### config.mk
export PLATFORM = ihp-sg13g2
export DESIGN_NAME = adc_capture_meas
export DESIGN_NICKNAME = d
export VERILOG_FILES = /design/src/rtl/adc_capture_meas.sv
export SDC_FILE = /design/constraint.sdc
export NUM_CORES = 1
export LEC_CHECK = 0
export ABC_AREA = 1
export BUFFER_PORTS_ARGS = -buffer_cell sg13g2_buf_2
export CAP_MARGIN = 20
export CELL_PAD_IN_SITES_DETAIL_PLACEMENT = 0
export CELL_PAD_IN_SITES_GLOBAL_PLACEMENT = 1
export CORE_MARGIN = 20
export CORE_UTILIZATION = 30
export DETAILED_ROUTE_END_ITERATION = 10
export PLACE_DENSITY = 0.67
export SLEW_MARGIN = 0
export SYNTH_ARGS = -nofsm -noshare
export SYNTH_HDL_FRONTEND = slang
export SYNTH_SLANG_ARGS = --single-unit
### constraint.sdc
create_clock -name sys_clk -period 3.9 [get_ports sys_clk]
set_input_delay 0.39 -clock sys_clk [delete_from_list [all_inputs] [get_ports sys_clk]]
set_output_delay 0.39 -clock sys_clk [all_outputs]
set_load 0.01 [all_outputs]
### src/rtl/adc_capture_meas.sv
// ADC receive path: divides sys_clk into the ADC sample clock, captures 8-bit samples and
// publishes max/min/peak-to-peak/rising-crossing statistics once per fixed sample window.
module adc_capture_meas #(
  parameter int CLK_DIV     = 4,
  parameter int WIN_SAMPLES = 4096,
  parameter int HYST        = 4
) (
  input  logic        sys_clk,
  input  logic        sys_rst_n,
  input  logic [7:0]  ad_data,
  output logic        ad_clk,
  output logic [7:0]  vmax,
  output logic [7:0]  vmin,
  output logic [7:0]  vpp,
  output logic [15:0] cross_cnt,
  output logic        meas_valid
);

  localparam int DW = (CLK_DIV > 2) ? $clog2(CLK_DIV) : 1;
  localparam int CW = $clog2(WIN_SAMPLES);
  localparam logic [DW-1:0] DIV_LAST = DW'(CLK_DIV - 1);
  localparam logic [DW-1:0] DIV_HALF = DW'(CLK_DIV / 2);
  localparam logic [CW-1:0] WIN_LAST = CW'(WIN_SAMPLES - 1);
  localparam logic [8:0]    HYST9    = 9'(HYST);

  typedef enum logic {ACQ, PUB} state_t;

  state_t        state_q;
  logic [DW-1:0] div_cnt_q, div_cnt_d;
  logic          ad_clk_q;
  logic          smp_en_q;
  logic [7:0]    sample_q;
  logic [CW-1:0] win_cnt_q;
  logic [7:0]    run_max_q, run_max_d;
  logic [7:0]    run_min_q, run_min_d;
  logic [15:0]   run_cross_q, run_cross_d;
  logic          armed_q, armed_d;
  logic [7:0]    thr_q, thr_d;
  logic [8:0]    lo9, hi9, thr_sum9;
  logic [7:0]    vmax_q, vmin_q, vpp_q;
  logic [15:0]   cross_cnt_q;
  logic          meas_valid_q;

  always_comb begin
    div_cnt_d = (div_cnt_q == DIV_LAST) ? '0 : div_cnt_q + 1'b1;
    run_max_d = (sample_q > run_max_q) ? sample_q : run_max_q;
    run_min_d = (sample_q < run_min_q) ? sample_q : run_min_q;
    // Hysteresis band around the threshold, saturating at both rails.
    lo9 = ({1'b0, thr_q} >= HYST9) ? {1'b0, thr_q} - HYST9 : 9'd0;
    hi9 = ({1'b0, thr_q} + HYST9 > 9'd255) ? 9'd255 : {1'b0, thr_q} + HYST9;
    armed_d     = armed_q;
    run_cross_d = run_cross_q;
    if ({1'b0, sample_q} < lo9) begin
      armed_d = 1'b1;
    end else if (armed_q && ({1'b0, sample_q} >= hi9)) begin
      armed_d = 1'b0;
      if (run_cross_q != 16'hFFFF) run_cross_d = run_cross_q + 16'd1;
    end
    thr_sum9 = {1'b0, run_max_d} + {1'b0, run_min_d} + 9'd1;
    thr_d    = thr_sum9[8:1];
  end

  // The sample captured at the end of the ad_clk high phase is processed one cycle later;
  // the final sample of a window loads the published registers on that same edge.
  always_ff @(posedge sys_clk) begin
    if (!sys_rst_n) begin
      state_q      <= ACQ;
      div_cnt_q    <= '0;
      ad_clk_q     <= 1'b0;
      smp_en_q     <= 1'b0;
      sample_q     <= 8'd0;
      win_cnt_q    <= '0;
      run_max_q    <= 8'd0;
      run_min_q    <= 8'd255;
      run_cross_q  <= 16'd0;
      armed_q      <= 1'b0;
      thr_q        <= 8'd128;
      vmax_q       <= 8'd0;
      vmin_q       <= 8'd0;
      vpp_q        <= 8'd0;
      cross_cnt_q  <= 16'd0;
      meas_valid_q <= 1'b0;
    end else begin
      div_cnt_q    <= div_cnt_d;
      ad_clk_q     <= (div_cnt_d >= DIV_HALF);
      smp_en_q     <= (div_cnt_q == DIV_LAST);
      if (div_cnt_q == DIV_LAST) sample_q <= ad_data;
      meas_valid_q <= 1'b0;
      case (state_q)
        ACQ: begin
          if (smp_en_q) begin
            armed_q <= armed_d;
            if (win_cnt_q == WIN_LAST) begin
              vmax_q       <= run_max_d;
              vmin_q       <= run_min_d;
              vpp_q        <= run_max_d - run_min_d;
              cross_cnt_q  <= run_cross_d;
              meas_valid_q <= 1'b1;
              thr_q        <= thr_d;
              run_max_q    <= 8'd0;
              run_min_q    <= 8'd255;
              run_cross_q  <= 16'd0;
              win_cnt_q    <= '0;
              state_q      <= PUB;
            end else begin
              run_max_q   <= run_max_d;
              run_min_q   <= run_min_d;
              run_cross_q <= run_cross_d;
              win_cnt_q   <= win_cnt_q + 1'b1;
            end
          end
        end
        PUB: state_q <= ACQ;
        default: state_q <= ACQ;
      endcase
    end
  end

  assign ad_clk     = ad_clk_q;
  assign vmax       = vmax_q;
  assign vmin       = vmin_q;
  assign vpp        = vpp_q;
  assign cross_cnt  = cross_cnt_q;
  assign meas_valid = meas_valid_q;

endmodule

## Word level (Yosys, flattened, before mapping)

Index checks and enable logic that the tools add are counted.

- Bits in registers: 107
- Bits in latches: 0
- Memory bits (writable): 0
- Memory bits (read-only): 0
- Input port bits: 10
- Output and inout port bits: 42
- Memories: 0

- Add/subtract/negate cells: 8
- Multipliers: 0
- Divide/modulo/power cells: 0
- Order comparisons: 7
- Equal/unequal tests: 3
- Shift operators: 0
- Mux-type cells: 17
- Bitwise gates (word level): 2
- Reductions and logical operators: 6

Operators by type and width:

| operator | count |
|---|---|
| 2-to-1 mux 16 bit | 4 |
| 2-to-1 mux 8 bit | 4 |
| 2-to-1 mux 9 bit | 2 |
| adder 16 x 1 -> 16 bit (second input constant) | 1 |
| != test 16 bit (second input constant) | 1 |
| adder 12 x 1 -> 12 bit (second input constant) | 1 |
| == test 12 bit (second input constant) | 1 |
| 2-to-1 mux 12 bit | 1 |
| adder 8 x 3 -> 9 bit (second input constant) | 1 |
| adder 8 x 8 -> 9 bit | 1 |
| adder 9 x 1 -> 9 bit (second input constant) | 1 |
| >= comparator 8 x 9 -> 1 bit | 1 |
| > comparator 9 x 8 -> 1 bit (second input constant) | 1 |
| less-than comparator 8 x 9 -> 1 bit | 1 |
| subtractor 8 x 3 -> 9 bit (second input constant) | 1 |
| >= comparator 8 x 3 -> 1 bit (second input constant) | 1 |
| > comparator 8 bit | 1 |
| less-than comparator 8 bit | 1 |
| subtractor 8 bit | 1 |
| AND reduction 3 bit | 2 |
| 2-to-1 mux 1 bit | 4 |
| adder 2 x 1 -> 2 bit (second input constant) | 1 |
| == test 2 bit (second input constant) | 1 |
| >= comparator 2 bit (second input constant) | 1 |
| 7 further kinds | 8 |

## Longest topological paths before layout

Gate-level depths: netlist of the first run.

- Depth in word-level cells: 8
- Depth in mapped cells: 30
- Gate-level depth less buffers: 29

## Least setup slack after synthesis of the first run

OpenSTA, ideal clock, no wires.

- Path type: register -> register
- Start: reg sample_q[2]
- End: reg thr_q[7]
- Setup time: 0.116 ns
- Arrival: 1.820 ns
- Required time: 3.784 ns
- Slack: 1.964 ns
- Stages on the path, launching flop included: 28
- Buffers on the path: 2
- Path through: dfrbpq_1 > buf_16 > xor2_1 > nor2_2 > nand2_2 > nand2_2 > nand2_1 > nand2b_2 > nand2_2 > nand2_2 > nand2_2 > buf_8 > o21ai_1 > xnor2_1 > nand2_2 > nand2_2 > nand2_2 > nand2_2 > nand2_2 > nand2_2 > nand2_2 > nand2_2 > nand2_2 > nand2_2 > nand2_2 > nand2_2 > nand2_2 > nand2_2

- Cells in the longest elaborated chain, start to end: 4

RTL lines:

| item | line | RTL |
|---|---|---|
| start, declared | 32 | `logic [7:0] sample_q;` |
| start signal, assigned | 87 | `if (div_cnt_q == DIV_LAST) sample_q <= ad_data;` |
| > comparator 8 bit / less-than comparator 8 bit (equally long branches) | 46, 47 |  |
| 2-to-1 mux 8 bit, on equally long branches | 46, 47 |  |
| adder 8 x 8 -> 9 bit (*) | 59 | `thr_sum9 = {1'b0, run_max_d} + {1'b0, run_min_d} + 9'd1;` |
| adder 9 x 1 -> 9 bit (*) | 59 |  |
| end signal, assigned | 99 | `thr_q <= thr_d;` |
| end, declared | 38 | `logic [7:0] thr_q, thr_d;` |

Every way passes the cells marked *; elsewhere a longest branch is shown, timed or not.
A chain may end at the register's enable or synchronous reset.

==> out/qor.txt, run 1 <==
CTS max path bufs: 2
Antenna violations before repair: 0
Worst setup path class: flip-flop to flip-flop
Final core utilization: 35.8%
Largest net degree at the start of global routing: 17
P_leak: 1.43 µW
XOR/XNOR Fraction of Synth Area: 2.32%
# DRC: 0
Largest family of logic cells by synthesized area: simple AND/OR/NAND/NOR gates
R2r setup slk: 1.44 ns
Antenna cell count: 0
Via density: 5.38
Worst vdd ir: 6.91 mV
Area Overhead vs Synth: 17.3%
Die height: 228 µm
Sequential-to-total area share from yosys stat: 48.3%
Placed inst area: 0.0117 mm²
Largest area contributor in the netlist: dfrbpq_1
Area share of and/or/nand/nor cells after synthesis: 26.8%
Number of synthesized register bits: 105
Gpl congestion: 0.489
Htree depth: 4
Post-cts gate resize count: 0
Drt total wl: 21.4 mm
Routed Antenna Nets: 0
Final instance area: 0.0125 mm²
Power per Cell Area: 205 mW/mm²
Fraction of layout cells with a size suffix above 1: 14.4%
Top Ports: 52
Fmax: 406 MHz
Post-CTS setup buffer count: 0
Worst-Margin Slew: 0.514 ns
Reg2reg start: meas_valid$_SDFF_PP0_
Commonest register cell after synthesis: dfrbpq_1
Synth unique cells: 33
Cell area after synthesis: 0.0107 mm²
Initial drt markers: 166
Synth area leaders: dfrbpq_1, nand2_1, o21ai_1
Register area: 0.00514 mm²
R2r worst-path depth: 18
Metal2 Wirelength: 10.9 mm
Final hold viol count: 0
CTS Sinks: 105
Mux share of post-synthesis cell area: 0%
Row Count: 49
CP Capture Type: flip-flop
Max_cap viols: 0
Failing checks: max-fanout violations
Initial Util: 30.6%
Mean Syn Cell Area: 14.4 µm²
WL Metal3: 10.1 mm
Share of the synthesized area in the top cell type: 48.3%
Total Nets Final: 931
Clock transition at path regs: 0.03 ns
Fin Setup TNS: 0 ns
Total track usage: 5.67%
Most common cell after layout, fill and taps aside: nand2_1
WL/cell: 23.1 µm
Critical path required time: 4.06 ns
Multi-input gate area: 0.00454 mm²
Vias: 4980
Worst EP arrival: 2.62 ns
Hold endpoint: sample_q[2]$_SDFFE_PN0P_
Compound-cell area share of the yosys netlist: 13.5%
Slew Viols, Final: 0
CTS Root Cell: buf_8
Hold path depth: 3
CP max FO: 8
Slew HR: 79.5%
Drt pass-1 iters: 4
Post-CTS Hold Buffers: 0
Max-fanout violation count: 1
Grt total ovfl: 0
Crit path launch type: flip-flop
Worst Setup SP: meas_valid$_SDFF_PP0_
CTS buffer count: 17
Hold_sp: ad_data[2]
First-pass GRT wire length: 33.7 mm
Min Tclk post-route: 2.46 ns
Die area: 0.0522 mm²
Routed wl Metal4: 404 µm
CTS tree: built
Synthesized instance count: 741
Clock latency on the worst-skew pair: 0.30 ns
Hold WS: 0.256 ns
Yosys warnings: 1
Status: finished with violations
# fillers: 2347
RSZ-0062 raised after global routing: no
# setup viols final: 0
Vias in the first global route: 5360
Commonest non-fill, non-tap cells in the layout: nand2_1, dfrbpq_1, tiehi
Placeable Area: 0.0349 mm²
Tap cells: 0
Hpwl dp: 17.0 mm
Clk_skew: 0.00478 ns
R2r endpoint: thr_q[5]$_SDFFE_PN0P_
Die Span X: 228 µm
HP Class: input pin to flip-flop
Port-buffer cells: 51
Tcrit/Tclk final: 63.1%
-- how the worst max path moves through the flow --
stage | to
final | thr_q[5]$_SDFFE_PN0P_
after global placement | thr_q[5]$_SDFFE_PN0P_
after CTS | thr_q[5]$_SDFFE_PN0P_
after global routing | thr_q[4]$_SDFFE_PN0P_
after floorplan | thr_q[7]$_SDFFE_PN1P_
after detailed placement | thr_q[5]$_SDFFE_PN0P_
-- flip-flops by register name, summed over array words and instances (netlist names) --
name and count:
vpp 8, meas_valid 1, div_cnt_q 2, sample_q 8, run_cross_q 16, run_max_q 8, smp_en_q 1, vmin 8
run_min_q 8, armed_q 1, thr_q 8, cross_cnt 16, vmax 8, win_cnt_q 12
-- cell usage after synthesis, types with 6 or more instances --
cell / number
o21ai_1: 90
nand3_1: 32
inv_1: 84
buf_2: 7
nand2b_1: 8
nand2_2: 41
nand2_1: 151
buf_1: 11
inv_2: 8
buf_8: 6
a22oi_1: 23
xnor2_1: 8
nor2_1: 68
dfrbpq_1: 105
a21oi_1: 35
nor3_1: 18
xor2_1: 9
nor2_2: 8
-- worst max-delay path, stage by stage (launching register included) --
cell and delay (ns):
dfrbpq_1 0.20, nor2b_2 0.21, nand2_1 0.14, nor2b_2 0.09, nand2_1 0.09, nor2b_2 0.08
nand2_1 0.07, inv_1 0.07, and3_1 0.14, nand2_1 0.08, nor2_2 0.08, nand3_1 0.10
inv_1 0.06, nand2_1 0.08, nor2_2 0.13, buf_1 0.23, buf_1 0.23, nand3_1 0.17
o21ai_1 0.06
-- power by group --
part           internal, µW  total (µW)  switching [µW]
logic                  42.2         147             104
clock network           620         947             326
registers              1450        1460            6.60
-- per-stage QoR --
step / worst slack (ns) / cells / total power [µW]
finish: 1.44 / 926 / 2560
global route: 1.11 / 926 / 2640
CTS: 1.36 / 926 / 2580
detailed placement: 1.39 / 902 / 1620
global placement: 1.41 / 902 / 1620
floorplan: 1.96 / 845 / 1590
-- routing by layer --
metal   vias to the layer above  part of all wire [%]  GRT usage, %
Metal1                     2726                     -             -
Metal2                     2206                    51          12.9
Metal4                        2                   1.9             0
Metal3                       46                    47          10.0
Metal5                        -                 0.023             0
-- kinds of logic (layout without fill, tap and decap cells) --
group                  Yosys count  count (layout)
AO/OA/AOI/OAI                  152             152
flip-flops                     105             105
buffers and inverters          123             204
other                            1             105
AND/OR/NAND/NOR                343             343
XOR/XNOR                        17              17
-- area by class of cell --
| cell class | count | share of cell area, % |
|---|---|---|
| Clock buffer | 17 | 6.00 |
| Clock inverter | 7 | 0.305 |
| Inverter | 94 | 4.36 |
| Multi-Input combinational cell | 512 | 36.3 |
| Sequential cell | 105 | 41.2 |
| Tie cell | 105 | 6.10 |
| Timing Repair Buffer | 86 | 5.74 |
(Power assumes the default switching activity.)
==> inputs of run 2 (changes only) <==
==> constraint.sdc (replaced) <==
create_clock -name sys_clk -period 2.42 [get_ports sys_clk]
set_input_delay 0.242 -clock sys_clk [delete_from_list [all_inputs] [get_ports sys_clk]]
set_output_delay 0.242 -clock sys_clk [all_outputs]
set_load 0.01 [all_outputs]
==> out/qor.txt, run 2 (synthesis gave the netlist of run 1 again) <==
Status: finished with violations
Failing checks: max-fanout violations
Internal: 3420 µW
CP max FO: 8
Max_cap viols: 0
Worst setup path class: flip-flop to flip-flop
WL/cell: 23.2 µm
Routed Antenna Nets: 0
Row Count: 49
Total Nets Final: 947
Port-buffer cells: 51
Fmax: 460 MHz
Final core utilization: 36.2%
Multi-input gate area: 0.00454 mm²
Worst vdd ir: 3.43 mV
Initial Util: 30.6%
CTS Root Cell: buf_8
Antenna cell count: 0
CP Capture Type: flip-flop
Htree depth: 4
# fillers: 2336
Clk_skew: 0.00891 ns
# setup viols final: 0
CTS buffer count: 17
Setup crit end: thr_q[7]$_SDFFE_PN1P_
Worst-Margin Slew: 0.508 ns
Die Span X: 228 µm
Final worst setup slack: 0.247 ns
Drt pass-1 iters: 4
CTS max path bufs: 2
P_leak: 1.43 µW
Power per Cell Area: 328 mW/mm²
Logic pwr share: 5.9%
Initial drt markers: 198
Die height: 228 µm
Tap cells: 0
Hold WS: 0.105 ns
Most common cell after layout, fill and taps aside: nand2_1
Antenna violations before repair: 0
Final instance area: 0.0126 mm²
CTS Sinks: 105
Largest net degree at the start of global routing: 17
Crit path launch type: flip-flop
Placed inst area: 0.0118 mm²
Grt total ovfl: 0
First-pass GRT wire length: 33.4 mm
Hpwl dp: 17.3 mm
Worst EP arrival: 2.36 ns
Switching part of the total power: 17.3%
Critical path required time: 2.61 ns
Fraction of layout cells with a size suffix above 1: 15.4%
Max-fanout violation count: 1
Clock transition at path regs: 0.03 ns
Commonest non-fill, non-tap cells in the layout: nand2_1, tiehi, dfrbpq_1
Vias: 4989
Placeable Area: 0.0349 mm²
Drt total wl: 21.9 mm
Clock latency on the worst-skew pair: 0.31 ns
Reg2reg start: sample_q[7]$_SDFFE_PN0P_
Total track usage: 5.70%
Reg power frac: 56.9%
Area Overhead vs Synth: 18.6%
Worst Setup SP: sample_q[7]$_SDFFE_PN0P_
Final hold viol count: 0
Psw: 717 µW
Gpl congestion: 0.486
Top Ports: 52
Via density: 5.30
Register area: 0.00515 mm²
R2r worst-path depth: 22
HP Class: input pin to flip-flop
Vias in the first global route: 5096
# DRC: 0
Die area: 0.0522 mm²
Clock power frac: 37.2%
Slew Viols, Final: 0
Tcrit/Tclk final: 89.8%
Slew HR: 79.7%
Placed cells: 911
R2r setup slk: 0.25 ns
Min Tclk post-route: 2.17 ns
R2r endpoint: thr_q[7]$_SDFFE_PN1P_
DP Worst Slack: 0.0831 ns
CTS tree: built
Finished Layout Cells: 942
## run 2: final cells by class
class | count | share of cell area, %
multi-input cells | 512 | 35.9
clock inverters | 7 | 0.302
repair buffers | 102 | 6.72
tie cells | 105 | 6.03
inverters | 94 | 4.31
flip-flops and latches | 105 | 40.8
clock buffers | 17 | 5.93
## run 2: power by group through the flow
| stage | clock network (µW) | registers (µW) | logic (µW) |
|---|---|---|---|
| floorplan | 0 | 2370 | 197 |
| global placement | 0 | 2380 | 234 |
| detailed placement | 0 | 2380 | 234 |
| CTS | 1570 | 2350 | 235 |
| global route | 1650 | 2350 | 279 |
| finish | 1540 | 2350 | 246 |
## run 2: worst min path at each step
stage / start / end / slack [ns] / cells after the start
floorplan: div_cnt_q[0]$_SDFF_PN0_ / div_cnt_q[0]$_SDFF_PN0_ / 0.25 / 1
global placement: div_cnt_q[0]$_SDFF_PN0_ / div_cnt_q[0]$_SDFF_PN0_ / 0.26 / 1
detailed placement: div_cnt_q[0]$_SDFF_PN0_ / div_cnt_q[0]$_SDFF_PN0_ / 0.26 / 1
CTS: ad_data[6] / sample_q[6]$_SDFFE_PN0P_ / 0.09 / 3
global route: ad_data[4] / sample_q[4]$_SDFFE_PN0P_ / 0.09 / 3
finish: ad_data[6] / sample_q[6]$_SDFFE_PN0P_ / 0.10 / 3
## run 2: per-stage QoR
stage	total power [µW]	setup TNS (ns)
final	4140	0
after global routing	4280	-0.00698
after CTS	4160	0
after detailed placement	2610	0
after global placement	2610	0
after floorplan	2570	0
## run 2: per-layer routing
| layer | global-route usage (%) | share of wire [%] | wire length (µm) |
|---|---|---|---|
| Metal2 | 13.6 | 54 | 11800 |
| Metal3 | 9.57 | 45 | 9940 |
| Metal4 | 0 | 0.87 | 190 |
| Metal5 | 0 | 0 | 0 |
## run 2: worst max-delay path: stages (launching register included)
cell and delay (ns):
dfrbpq_1 0.25, xnor2_1 0.18, nand2_1 0.09, nor2_1 0.06, nand4_1 0.11, buf_2 0.12, nand2_2 0.06, buf_1 0.16
nand2_1 0.08, o21ai_1 0.09, xor2_1 0.22, nand2_2 0.10, nand2_2 0.05, nand2_2 0.06, nand2_2 0.04, nand2_2 0.06
nand2_2 0.04, nand2_2 0.07, nand2_2 0.04, nand2_2 0.06, nand2_2 0.04, nand2_2 0.05, nand2_2 0.03
## run 2: repair_timing
action                     4_1_cts  5_1_grt
setup buffers                    0        7
resized for setup                0        3
hold buffers                     0        0
setup endpoints to repair        0       25
==> inputs of run 3 (changes only) <==
--- a/config.mk
+++ b/config.mk
@@ -10,6 +10,7 @@
 export CAP_MARGIN = 20
 export CELL_PAD_IN_SITES_DETAIL_PLACEMENT = 0
 export CELL_PAD_IN_SITES_GLOBAL_PLACEMENT = 1
+export CORE_ASPECT_RATIO = 1.4
 export CORE_MARGIN = 20
 export CORE_UTILIZATION = 30
 export DETAILED_ROUTE_END_ITERATION = 10
==> out/qor.txt, run 3 (synthesis gave the netlist of run 1 again) <==
Final worst setup slack: 0.223 ns
Multi-input gate area: 0.00454 mm²
Die Span X: 199 µm
HP Class: input pin to flip-flop
Final instance area: 0.0127 mm²
CP Buf/Inv Count: 2
P_leak: 1.42 µW
R2r worst-path depth: 19
Top cell by count, worst path: nand2_1
Routed wl Metal4: 474 µm
CTS Sinks: 105
Vias in the first global route: 5087
Hpwl dp: 17.8 mm
Initial Util: 30.6%
Tap cells: 0
CTS buffer count: 17
Slew HR: 79.2%
Routed Antenna Nets: 0
CTS Root Cell: buf_8
Row Count: 58
Total track usage: 5.90%
R2r setup slk: 0.22 ns
Commonest non-fill, non-tap cells in the layout: nand2_1, tiehi, dfrbpq_1
Reg2reg start: run_max_q[7]$_SDFFE_PN0P_
Worst setup path class: flip-flop to flip-flop
Clock latency on the worst-skew pair: 0.30 ns
Worst EP arrival: 2.37 ns
Power per Cell Area: 325 mW/mm²
Final Total Pwr: 4110 µW
Max_cap viols: 0
Total Nets Final: 950
Top Ports: 52
Antenna cell count: 0
Area Overhead vs Synth: 18.9%
Clock transition at path regs: 0.03 ns
Largest net degree at the start of global routing: 17
Fraction of layout cells with a size suffix above 1: 15.8%
R2r endpoint: vpp[6]$_SDFFE_PN0P_
Register area: 0.00515 mm²
Hold path depth: 3
First-pass GRT wire length: 34.6 mm
Hold_sp: ad_data[7]
Antenna violations before repair: 0
CP max FO: 8
Via density: 5.33
Top sig layer: Metal4
Metal2 Wirelength: 12.9 mm
# fillers: 2352
# DRC: 0
Fmax: 455 MHz
RSZ-0062 raised after global routing: yes
Final hold viol count: 0
WL/cell: 23.3 µm
Placed inst area: 0.0118 mm²
Slowest-stage cell, CP: xor2_1
DP Worst Slack: 0.157 ns
Port-buffer cells: 51
Crit path launch type: flip-flop
Final core utilization: 36.3%
Initial drt markers: 230
Slew Viols, Final: 0
Min Tclk post-route: 2.20 ns
Hold endpoint: sample_q[7]$_SDFFE_PN0P_
Worst vdd ir: 17.7 mV
Most common cell after layout, fill and taps aside: nand2_1
Gpl congestion: 0.485
Max stage delay on crit path: 0.23 ns
Failing checks: max-fanout violations
Fin Setup TNS: 0 ns
CTS tree: built
Drt pass-1 iters: 4
Worst-path cell chain: xnor2_1 -> buf_2 -> nand2_1 -> nor2_1 -> nand4_1 -> nand2_2 -> buf_1 -> nand2_1 -> o21ai_1 -> xor2_1 -> nand2b_2 -> nand2_2 -> nand2b_1 -> nand2_1 -> nand2_2 -> nand2_2 -> nand2_1 -> nand2_1 -> o21ai_1
Htree depth: 4
Max-fanout violation count: 1
Placeable Area: 0.0348 mm²
Cell family with most CP delay: simple AND/OR/NAND/NOR gates
Vias: 5037
Worst path depth: 19
Status: finished with violations
# setup viols final: 0
CTS max path bufs: 2
Tcrit/Tclk final: 90.8%
Clk_skew: 0.00202 ns
CP Capture Type: flip-flop
Grt total ovfl: 0
Die height: 263 µm
Worst-Margin Slew: 0.522 ns
Drt total wl: 22.0 mm
WL Metal3: 8.65 mm
Critical path required time: 2.60 ns
Die area: 0.0524 mm²
## run 3: changes by cell type in the layout (fill, tap and decap cells not counted)
cell,delta
nand2_2,+1
buf_1,+2
nand2_1,-1
dfrbpq_1,-2
buf_2,+1
dfrbpq_2,+2
## run 3: how the worst max path moves through the flow
stage	startpoint	endpoint	slack (ns)
2_1_floorplan	sample_q[2]$_SDFFE_PN0P_	thr_q[7]$_SDFFE_PN1P_	0.48
4_1_cts	sample_q[5]$_SDFFE_PN0P_	thr_q[7]$_SDFFE_PN1P_	0.15
6_report	run_max_q[7]$_SDFFE_PN0P_	vpp[6]$_SDFFE_PN0P_	0.22
5_1_grt	thr_q[3]$_SDFFE_PN0P_	run_cross_q[4]$_SDFFE_PN0P_	-0.03
3_5_place_dp	sample_q[5]$_SDFFE_PN0P_	thr_q[7]$_SDFFE_PN1P_	0.16
3_3_place_gp	sample_q[1]$_SDFFE_PN0P_	vpp[7]$_SDFFE_PN0P_	0.19
## run 3: repair_timing
action	4_1_cts	5_1_grt
hold buffers	0	0
setup buffers	0	5
endpoints found under the hold margin	0	0
endpoints found under the setup margin	0	22
gates resized for setup	0	7
## run 3: routing by layer
| layer | vias up | track usage (%) |
|---|---|---|
| Metal5 | - | 0 |
| Metal4 | 0 | 0 |
| Metal3 | 60 | 8.38 |
| Metal2 | 2209 | 16.1 |
| Metal1 | 2768 | - |
## run 3: area by class of cell
class                           count  area share (%)
Clock buffer                       17            5.92
Clock inverter                      7           0.301
Inverter                           94            4.30
Multi-Input combinational cell    512            35.9
Sequential cell                   105            40.7
Tie cell                          105            6.02
Timing Repair Buffer              105            6.89
## run 3: where the power goes
group / internal, µW / switching (µW)
logic: 70.1 / 169
registers: 2350 / 10.0
clock network: 999 / 520
total: 3410 / 699
## run 3: worst reg2reg max path: stages, from the launching register on
cell,delay [ns]
dfrbpq_1,0.21
xnor2_1,0.10
buf_2,0.12
nand2_1,0.07
nor2_1,0.07
nand4_1,0.19
nand2_2,0.12
buf_1,0.18
nand2_1,0.08
o21ai_1,0.09
xor2_1,0.23
nand2b_2,0.16
nand2_2,0.05
nand2b_1,0.05
nand2_1,0.09
nand2_2,0.05
nand2_2,0.05
nand2_1,0.06
nand2_1,0.05
o21ai_1,0.08
## run 3: stage by stage
step	hold WS [ns]	cells
global route	0.0942	945
finish	0.105	945
CTS	0.0806	940
global placement	0.258	916
floorplan	0.246	845
detailed placement	0.260	916
